File: config.mk
export PLATFORM = asap7
export DESIGN_NAME = denoise_frame_sequencer
export DESIGN_NICKNAME = d
export VERILOG_FILES = /design/src/rtl/denoise_pkg.sv /design/src/rtl/denoise_seq_pos_counter.sv /design/src/rtl/denoise_frame_sequencer.sv
export SDC_FILE = /design/constraint.sdc
export NUM_CORES = 1
export LEC_CHECK = 0
export BUFFER_PORTS_ARGS = -buffer_cell BUFx2_ASAP7_75t_R
export CAP_MARGIN = 20
export CORE_MARGIN = 1
export CORE_UTILIZATION = 50
export CORNER = WC
export DETAILED_ROUTE_END_ITERATION = 7
export PLACE_DENSITY = 0.76
export SYNTH_ARGS = -nofsm -noshare
export SYNTH_HDL_FRONTEND = slang
export SYNTH_SLANG_ARGS = --single-unit
File: constraint.sdc
# times in ps, capacitances in fF
create_clock -name aclk -period 1280 [get_ports aclk]
set_input_delay 64 -clock aclk [delete_from_list [all_inputs] [get_ports aclk]]
set_output_delay 64 -clock aclk [all_outputs]
set_load 5 [all_outputs]
File: src/rtl/denoise_pkg.sv
// Shared types and helpers for the denoise frame sequencer.
package denoise_pkg;

   localparam int DEFAULT_CNT_WIDTH = 16;
   localparam int DEFAULT_ERR_WIDTH = 8;

   typedef enum logic [1:0] {
      ST_IDLE = 2'd0,
      ST_SYNC = 2'd1,
      ST_RUN  = 2'd2
   } seq_state_e;

   // Counters stick at all-ones instead of wrapping back to zero.
   function automatic logic [DEFAULT_ERR_WIDTH-1:0] sat_inc(input logic [DEFAULT_ERR_WIDTH-1:0] v);
      return (&v) ? v : v + 1'b1;
   endfunction

endpackage

File: src/rtl/denoise_seq_pos_counter.sv
// Pixel/line position tracker for the sequencer; flags start, end of line and end of frame.
module denoise_seq_pos_counter
   import denoise_pkg::*;
#(
   parameter int CNT_WIDTH = DEFAULT_CNT_WIDTH
) (
   input  logic                 clk_i,
   input  logic                 rst_i,
   input  logic                 clr_i,
   input  logic                 adv_i,
   input  logic [CNT_WIDTH-1:0] line_len_i,
   input  logic [CNT_WIDTH-1:0] line_cnt_i,
   output logic                 is_sof_o,
   output logic                 is_eol_o,
   output logic                 is_eof_o
);

   logic [CNT_WIDTH-1:0] x_q, x_d;
   logic [CNT_WIDTH-1:0] y_q, y_d;

   assign is_sof_o = (x_q == '0) && (y_q == '0);
   assign is_eol_o = (x_q == line_len_i - 1'b1);
   assign is_eof_o = is_eol_o && (y_q == line_cnt_i - 1'b1);

   always_comb begin
      x_d = x_q;
      y_d = y_q;
      if (clr_i) begin
         x_d = '0;
         y_d = '0;
      end else if (adv_i) begin
         if (is_eol_o) begin
            x_d = '0;
            y_d = is_eof_o ? '0 : y_q + 1'b1;
         end else begin
            x_d = x_q + 1'b1;
         end
      end
   end

   always_ff @(posedge clk_i or posedge rst_i) begin
      if (rst_i) begin
         x_q <= '0;
         y_q <= '0;
      end else begin
         x_q <= x_d;
         y_q <= y_d;
      end
   end

endmodule

File: src/rtl/denoise_frame_sequencer.sv
// Aligns prev/curr frame streams on SOF and forwards lockstep pixel pairs with regenerated tuser/tlast.
// Optional stall watchdog and timeout_flag port are built when DENOISE_SEQ_TIMEOUT_EN is defined.
module denoise_frame_sequencer
   import denoise_pkg::*;
#(
   parameter int DATA_WIDTH = 32,
   parameter int CNT_WIDTH  = DEFAULT_CNT_WIDTH,
   parameter int ERR_WIDTH  = DEFAULT_ERR_WIDTH
`ifdef DENOISE_SEQ_TIMEOUT_EN
   , parameter int TIMEOUT_CYCLES = 65535
`endif
) (
   input  logic                  aclk,
   input  logic                  areset,
   input  logic                  cfg_enable,
   input  logic [CNT_WIDTH-1:0]  cfg_line_len,
   input  logic [CNT_WIDTH-1:0]  cfg_line_cnt,
   input  logic [DATA_WIDTH-1:0] s_prev_axis_tdata,
   input  logic                  s_prev_axis_tvalid,
   output logic                  s_prev_axis_tready,
   input  logic                  s_prev_axis_tlast,
   input  logic                  s_prev_axis_tuser,
   input  logic [DATA_WIDTH-1:0] s_curr_axis_tdata,
   input  logic                  s_curr_axis_tvalid,
   output logic                  s_curr_axis_tready,
   input  logic                  s_curr_axis_tlast,
   input  logic                  s_curr_axis_tuser,
   output logic [DATA_WIDTH-1:0] m_prev_axis_tdata,
   output logic                  m_prev_axis_tvalid,
   input  logic                  m_prev_axis_tready,
   output logic                  m_prev_axis_tlast,
   output logic                  m_prev_axis_tuser,
   output logic [DATA_WIDTH-1:0] m_curr_axis_tdata,
   output logic                  m_curr_axis_tvalid,
   input  logic                  m_curr_axis_tready,
   output logic                  m_curr_axis_tlast,
   output logic                  m_curr_axis_tuser,
   output logic                  frame_done,
   output logic [ERR_WIDTH-1:0]  sync_err_cnt,
   output logic [ERR_WIDTH-1:0]  line_err_cnt,
   output logic                  cfg_err,
`ifdef DENOISE_SEQ_TIMEOUT_EN
   output logic                  timeout_flag,
`endif
   output logic                  busy
);

   seq_state_e           state_q, state_d;
   logic [CNT_WIDTH-1:0] line_len_q, line_len_d;
   logic [CNT_WIDTH-1:0] line_cnt_q, line_cnt_d;
   logic [ERR_WIDTH-1:0] sync_err_q, sync_err_d;
   logic [ERR_WIDTH-1:0] line_err_q, line_err_d;
   logic                 cfg_err_q, cfg_err_d;

   logic in_sync, in_run, cfg_ok, prev_sof, curr_sof;
   logic both_valid, both_ready, sof_err, fwd_ok, xfer, eol_bad;
   logic is_sof, is_eol, is_eof;
   logic timeout_hit;

   assign in_sync    = (state_q == ST_SYNC);
   assign in_run     = (state_q == ST_RUN);
   assign cfg_ok     = cfg_enable && (cfg_line_len != '0) && (cfg_line_cnt != '0);
   assign prev_sof   = s_prev_axis_tvalid && s_prev_axis_tuser;
   assign curr_sof   = s_curr_axis_tvalid && s_curr_axis_tuser;
   assign both_valid = s_prev_axis_tvalid && s_curr_axis_tvalid;
   assign both_ready = m_prev_axis_tready && m_curr_axis_tready;
   // A stray SOF blocks the pair on both sides so nothing leaks to the core before realignment.
   assign sof_err    = in_run && (prev_sof || curr_sof) && !is_sof;
   assign fwd_ok     = in_run && both_valid && !sof_err;
   assign xfer       = fwd_ok && both_ready;
   assign eol_bad    = (s_prev_axis_tlast != is_eol) || (s_curr_axis_tlast != is_eol);

   denoise_seq_pos_counter #(.CNT_WIDTH(CNT_WIDTH)) u_pos (
      .clk_i      (aclk),
      .rst_i      (areset),
      .clr_i      (!in_run),
      .adv_i      (xfer),
      .line_len_i (line_len_q),
      .line_cnt_i (line_cnt_q),
      .is_sof_o   (is_sof),
      .is_eol_o   (is_eol),
      .is_eof_o   (is_eof)
   );

`ifdef DENOISE_SEQ_TIMEOUT_EN
   logic [31:0] stall_q, stall_d;
   logic        timeout_q, timeout_d;

   assign timeout_hit  = in_run && !xfer && (stall_q == 32'(TIMEOUT_CYCLES - 1));
   assign timeout_flag = timeout_q;

   always_comb begin
      stall_d   = (in_run && !xfer && !timeout_hit) ? stall_q + 32'd1 : '0;
      timeout_d = timeout_q;
      if ((state_q == ST_IDLE) && cfg_ok) timeout_d = 1'b0;
      else if (timeout_hit)               timeout_d = 1'b1;
   end

   always_ff @(posedge aclk or posedge areset) begin
      if (areset) begin
         stall_q   <= '0;
         timeout_q <= 1'b0;
      end else begin
         stall_q   <= stall_d;
         timeout_q <= timeout_d;
      end
   end
`else
   assign timeout_hit = 1'b0;
`endif

   always_comb begin
      state_d    = state_q;
      line_len_d = line_len_q;
      line_cnt_d = line_cnt_q;
      sync_err_d = sync_err_q;
      line_err_d = line_err_q;
      cfg_err_d  = (state_q == ST_IDLE) && cfg_enable && !cfg_ok;
      case (state_q)
         ST_IDLE: if (cfg_ok) begin
            state_d    = ST_SYNC;
            line_len_d = cfg_line_len;
            line_cnt_d = cfg_line_cnt;
         end
         ST_SYNC: if (!cfg_ok) begin
            state_d = ST_IDLE;
         end else if (prev_sof && curr_sof) begin
            state_d    = ST_RUN;
            line_len_d = cfg_line_len;
            line_cnt_d = cfg_line_cnt;
         end
         ST_RUN: if (sof_err) begin
            sync_err_d = sat_inc(sync_err_q);
            state_d    = ST_SYNC;
         end else if (xfer) begin
            if (eol_bad) line_err_d = sat_inc(line_err_q);
            if (is_eof)  state_d    = cfg_ok ? ST_SYNC : ST_IDLE;
         end else if (timeout_hit) begin
            state_d = ST_SYNC;
         end
         default: state_d = ST_IDLE;
      endcase
   end

   always_ff @(posedge aclk or posedge areset) begin
      if (areset) begin
         state_q    <= ST_IDLE;
         line_len_q <= '0;
         line_cnt_q <= '0;
         sync_err_q <= '0;
         line_err_q <= '0;
         cfg_err_q  <= 1'b0;
      end else begin
         state_q    <= state_d;
         line_len_q <= line_len_d;
         line_cnt_q <= line_cnt_d;
         sync_err_q <= sync_err_d;
         line_err_q <= line_err_d;
         cfg_err_q  <= cfg_err_d;
      end
   end

   // In SYNC, non-SOF beats are discarded and an SOF beat is held until the other stream has one too.
   assign s_prev_axis_tready = in_sync ? !prev_sof : xfer;
   assign s_curr_axis_tready = in_sync ? !curr_sof : xfer;

   assign m_prev_axis_tdata  = in_run ? s_prev_axis_tdata : '0;
   assign m_curr_axis_tdata  = in_run ? s_curr_axis_tdata : '0;
   assign m_prev_axis_tvalid = fwd_ok;
   assign m_curr_axis_tvalid = fwd_ok;
   assign m_prev_axis_tuser  = in_run && is_sof;
   assign m_curr_axis_tuser  = in_run && is_sof;
   assign m_prev_axis_tlast  = in_run && is_eol;
   assign m_curr_axis_tlast  = in_run && is_eol;

   assign frame_done   = xfer && is_eof;
   assign sync_err_cnt = sync_err_q;
   assign line_err_cnt = line_err_q;
   assign cfg_err      = cfg_err_q;
   assign busy         = in_sync || in_run;

endmodule

==> results by stage <==
Outcome:
- The flow ran to the end, and the final reports show no timing, DRC or antenna violations.

Timing:
- Setup repair after global routing left no endpoint under its margin.
- The minimum period implied by the final worst setup slack is 823.0 ps.
- The final critical-path share of the clock period is 64.30%.
- Setup violations remaining at the end of the flow were counted as 0.
- The upper clock frequency limit is 1215 MHz.
- The worst clock skew on the final layout is 6.896 ps.
- The max-slew violation count came to 0.
- The transition time of the tightest slew-check pin is 245.4 ps.
- The final total negative setup slack is 0 ps.
- Measured against its own limit, the worst slew margin works out to 23.31%.
- The count of final hold-check violations was 0.

Yosys:
- Averaged over all synthesized cells, the footprint is 0.1332 um^2.
- The fraction of registers with async set/reset is 100.0%.
- The xor-xnor portion of the synthesized cell area is 10.27%.
- The top-area cell type share of the netlist area is 34.13%.
- The synthesized instance count is 692.
- After Yosys synthesis, full adders, half adders and majority gates account for 0% of the synthesized area.
- The largest area contributor in the netlist is DFFASRHQNx1_ASAP7_75t_R.
- Sorting the synthesized cells by area gives the leading types as DFFASRHQNx1_ASAP7_75t_R 34%, AND3x1_ASAP7_75t_R 8.8%, XNOR2x2_ASAP7_75t_R 6.6%.
- The simple-gate portion of the synthesized area is 32.93%.
- The share of the yosys chip area belonging to registers is 34.13%.
- By area, the combinational part of the netlist is dominated by simple AND/OR/NAND/NOR gates.
- For this run, the number of Yosys warnings is 1.
- The area fraction in compound gates after synthesis is 14.96%.
- The count of distinct cell types in the synthesized netlist is 38.
- After synthesis the cells add up to 92.18 um^2.
- For this run, the leading register cell type out of synthesis is DFFASRHQNx1_ASAP7_75t_R.
- The flip-flop and latch count after synthesis is 83.

Placed design:
- The quantity of I/O buffers inserted on ports is 197.
- The post-placement cell count is 1015.
- Routability-driven placement finished with a final weighted congestion of 0.5697.
- The half-perimeter wire length after detailed placement is 1708 um.
- After detailed placement, the total cell area comes to 108.7 um^2.

Worst setup path:
- The register-to-register setup slack is 556 ps.
- The critical path data required time is 1216 ps.
- In this run the worst setup path terminates at frame_done.
- The data arrival time of the critical path is 759 ps.
- Of all nets on the critical path, the largest fanout is 11.
- The startpoint identified for the worst register-to-register timing path is line_len_q[0]$_DFFE_PP0P_.
- The element type at the critical path end is an output port.
- The path depth of the worst reg2reg path is 8.
- The worst setup path startpoint is line_cnt_q[1]$_DFFE_PP0P_.
- STA classifies the critical path startpoint as a flip-flop.
- The endpoint of the lowest-slack register-to-register path is u_pos.y_q[15]$_DFFE_PP0P_.
- By startpoint and endpoint, the worst setup path is classified as reg2out.

Drt:
- The post-detailed-route DRC marker count is 0.
- The total detailed-routing wirelength is 2158 um.
- The final route contains 7484 vias.
- The average wire length per cell after detail routing is 2.028 um.
- The via count normalized by instance count is 7.034.
- The first routing iteration left 172 violations.
- The first-pass iteration count of the detailed router is 4.
- The post-detailed-route count of antenna-violating nets is 0.

Finish:
- The layout overhead on the synthesized area is 22.89%.
- Of the cells placed in the final design, the portion with a size suffix greater than 1 is 41.72%.
- The finished layout holds 1064 standard cells, fillers aside.
- Leaving out fill and tap cells, the most frequent cell in the layout is BUFx2_ASAP7_75t_R.
- The post-layout net count is 1068.
- In the layout the commonest cells are 231 x BUFx2_ASAP7_75t_R, 93 x AND3x1_ASAP7_75t_R, 83 x DFFASRHQNx1_ASAP7_75t_R, 83 x TIEHIx1_ASAP7_75t_R, 55 x NAND2x1_ASAP7_75t_R.
- The post-route cell area is 113.3 um^2.
- The repair_antennas step left the layout with diodes totalling 0.

Floorplan:
- The initial core utilization is 51.61%.
- After floorplanning, the core was sized to cover 178.6 um^2.
- The full die area is 242.6 um^2.
- From bottom edge to top edge, the die measures 15.58 um.
- During I/O placement, the number of pins put on the boundary was 198.
- The width of the chip is 15.58 um.
- The number of core rows is 49.

Global route:
- The first global-routing pass estimated 3390 um of wire.
- Global routing used 3.831% of the available M4 tracks.
- The maximum number of pins on one net before global-route repair is 68.
- The layer flagged by global routing as most heavily used is M2.
- The global route total overflow is 0.
- The number of global-route vias before repair was 6710.
- For this run, global-route usage on M3 was measured as 20.55%.
- The routing usage on M2 is 25.29%.
- The total routing usage reported by global routing is 10.66%.

Power and ir drop:
- The internal portion of the total power is 100.1 uW.
- Summed over all nets, the switching power comes to 65.19 uW.
- The final total power is 166.6 uW.
- The maximum vdd drop is 0.0005836 V.
- For this design the static power due to leakage is 1290 nW.
- Net switching is 39.12% of the power.
- The share of total power in the clock network is 23.7%.
- The relative contribution of sequential cells to total power is 39.2%.
- In this run the power density over the cells is 1471 mW/mm^2.
- The power share of the combinational group is 37.1%.

Clocking:
- Once the clock tree was built, the setup fixing pass inserted 0 buffers.
- In this run the number of H-tree levels came out at 3.
- Gates resized during post-CTS repair numbered 0.
- TritonCTS built the clock tree.
- The tree built by TritonCTS fans out to 83 sinks.
- The clock reaches the later pin of the worst-skew pair after 97 ps.
- TritonCTS created 9 clock buffers.
- Clock-pin slew was measured on the worst setup and hold paths at 43 ps.
- The root cell of the clock tree is BUFx4_ASAP7_75t_R.
- The maximum root-to-sink buffer count is 2.

Hold path:
- The worst hold-check path type is in2async.

Flow run:
- The total of max-cap violations is 0.
[flip-flops by register name (all words and copies together), names as in the netlist]
register	cells
line_err_cnt	8
sync_err_cnt	8
cfg_err	1
line_len_q	16
line_cnt_q	16
state_q	2
u_pos.x_q	16
u_pos.y_q	16
[metrics by stage]
step	utilization (%)	setup WS, ps	hold WS [ps]
after CTS	63.42	453.4	2.915
after global routing	63.42	430.7	0.7754
after floorplan	-	625.3	67.15
after detailed placement	60.83	566.5	85.65
final	63.42	457.0	1.704
after global placement	60.83	574.9	85.24
[power by group through the flow]
| stage | registers [mW] | logic (mW) | clock network (mW) |
|---|---|---|---|
| after floorplan | 0.0622 | 0.0565 | 0 |
| after global placement | 0.0666 | 0.0600 | 0 |
| after detailed placement | 0.0668 | 0.0604 | 0 |
| after CTS | 0.0654 | 0.0619 | 0.0399 |
| after global routing | 0.0663 | 0.0651 | 0.0418 |
| final | 0.0653 | 0.0619 | 0.0394 |
[layout make-up]
| class | instances | area [um^2] |
|---|---|---|
| fill | 953 | 65.33 |
| sequential | 83 | 31.46 |
| clock buffer | 10 | 1.123 |
| timing repair buffer | 234 | 17.13 |
| clock inverter | 6 | 1.094 |
| multi-input combinational | 497 | 53.61 |
| tie | 83 | 3.630 |
| inverter | 53 | 2.362 |
| tap | 98 | 2.858 |
[cell families after synthesis]
group                  count (synthesis)
other                                  1
flip-flops                            83
AO/OA/AOI/OAI                        121
buffers and inverters                111
AND/OR/NAND/NOR                      317
XOR/XNOR                              59
[per-layer routing]
layer | up-vias | routed length, um
M1 | 2891 | -
M2 | 4063 | 817
M3 | 491 | 1008
M4 | 39 | 288
M5 | 0 | 44
M6 | 0 | 0
M7 | - | 0
[cell usage after synthesis (14+ instances only)]
cell type	instances
NAND2x1_ASAP7_75t_R	55
NOR2x1_ASAP7_75t_R	20
AO21x1_ASAP7_75t_R	27
XOR2x2_ASAP7_75t_R	21
OA21x2_ASAP7_75t_R	40
OR3x1_ASAP7_75t_R	23
BUFx2_ASAP7_75t_R	41
XNOR2x2_ASAP7_75t_R	38
OR4x1_ASAP7_75t_R	22
AND3x1_ASAP7_75t_R	93
AND2x2_ASAP7_75t_R	25
DFFASRHQNx1_ASAP7_75t_R	83
AND4x1_ASAP7_75t_R	33
INVx1_ASAP7_75t_R	53
OAI21x1_ASAP7_75t_R	14
[what timing repair did]
item                                    CTS  global route
hold endpoints to repair                 33             0
hold buffers                             33             0
endpoints found under the setup margin    0             0
[worst max-delay path, stage by stage, from the launching register on]
cell	delay, ps
DFFASRHQNx1_ASAP7_75t_R	135
AND3x1_ASAP7_75t_R	105
AND4x1_ASAP7_75t_R	69
XNOR2x2_ASAP7_75t_R	55
OR4x1_ASAP7_75t_R	57
OR5x1_ASAP7_75t_R	82
OR4x1_ASAP7_75t_R	81
INVx1_ASAP7_75t_R	27
BUFx2_ASAP7_75t_R	47
[worst min-delay path by stage]
| stage | from | end | cells after the start |
|---|---|---|---|
| 4_1_cts | areset | line_err_cnt[6]$_DFFE_PP0P_ | 2 |
| 5_1_grt | areset | line_err_cnt[6]$_DFFE_PP0P_ | 2 |
| 3_5_place_dp | sync_err_cnt[7]$_DFFE_PP0P_ | sync_err_cnt[6]$_DFFE_PP0P_ | 1 |
| 3_3_place_gp | sync_err_cnt[7]$_DFFE_PP0P_ | sync_err_cnt[6]$_DFFE_PP0P_ | 1 |
| 2_1_floorplan | cfg_enable | cfg_err$_DFF_PP0_ | 1 |
| 6_report | areset | line_err_cnt[4]$_DFFE_PP0P_ | 2 |
No activity file was read; power rests on OpenSTA's default activity.
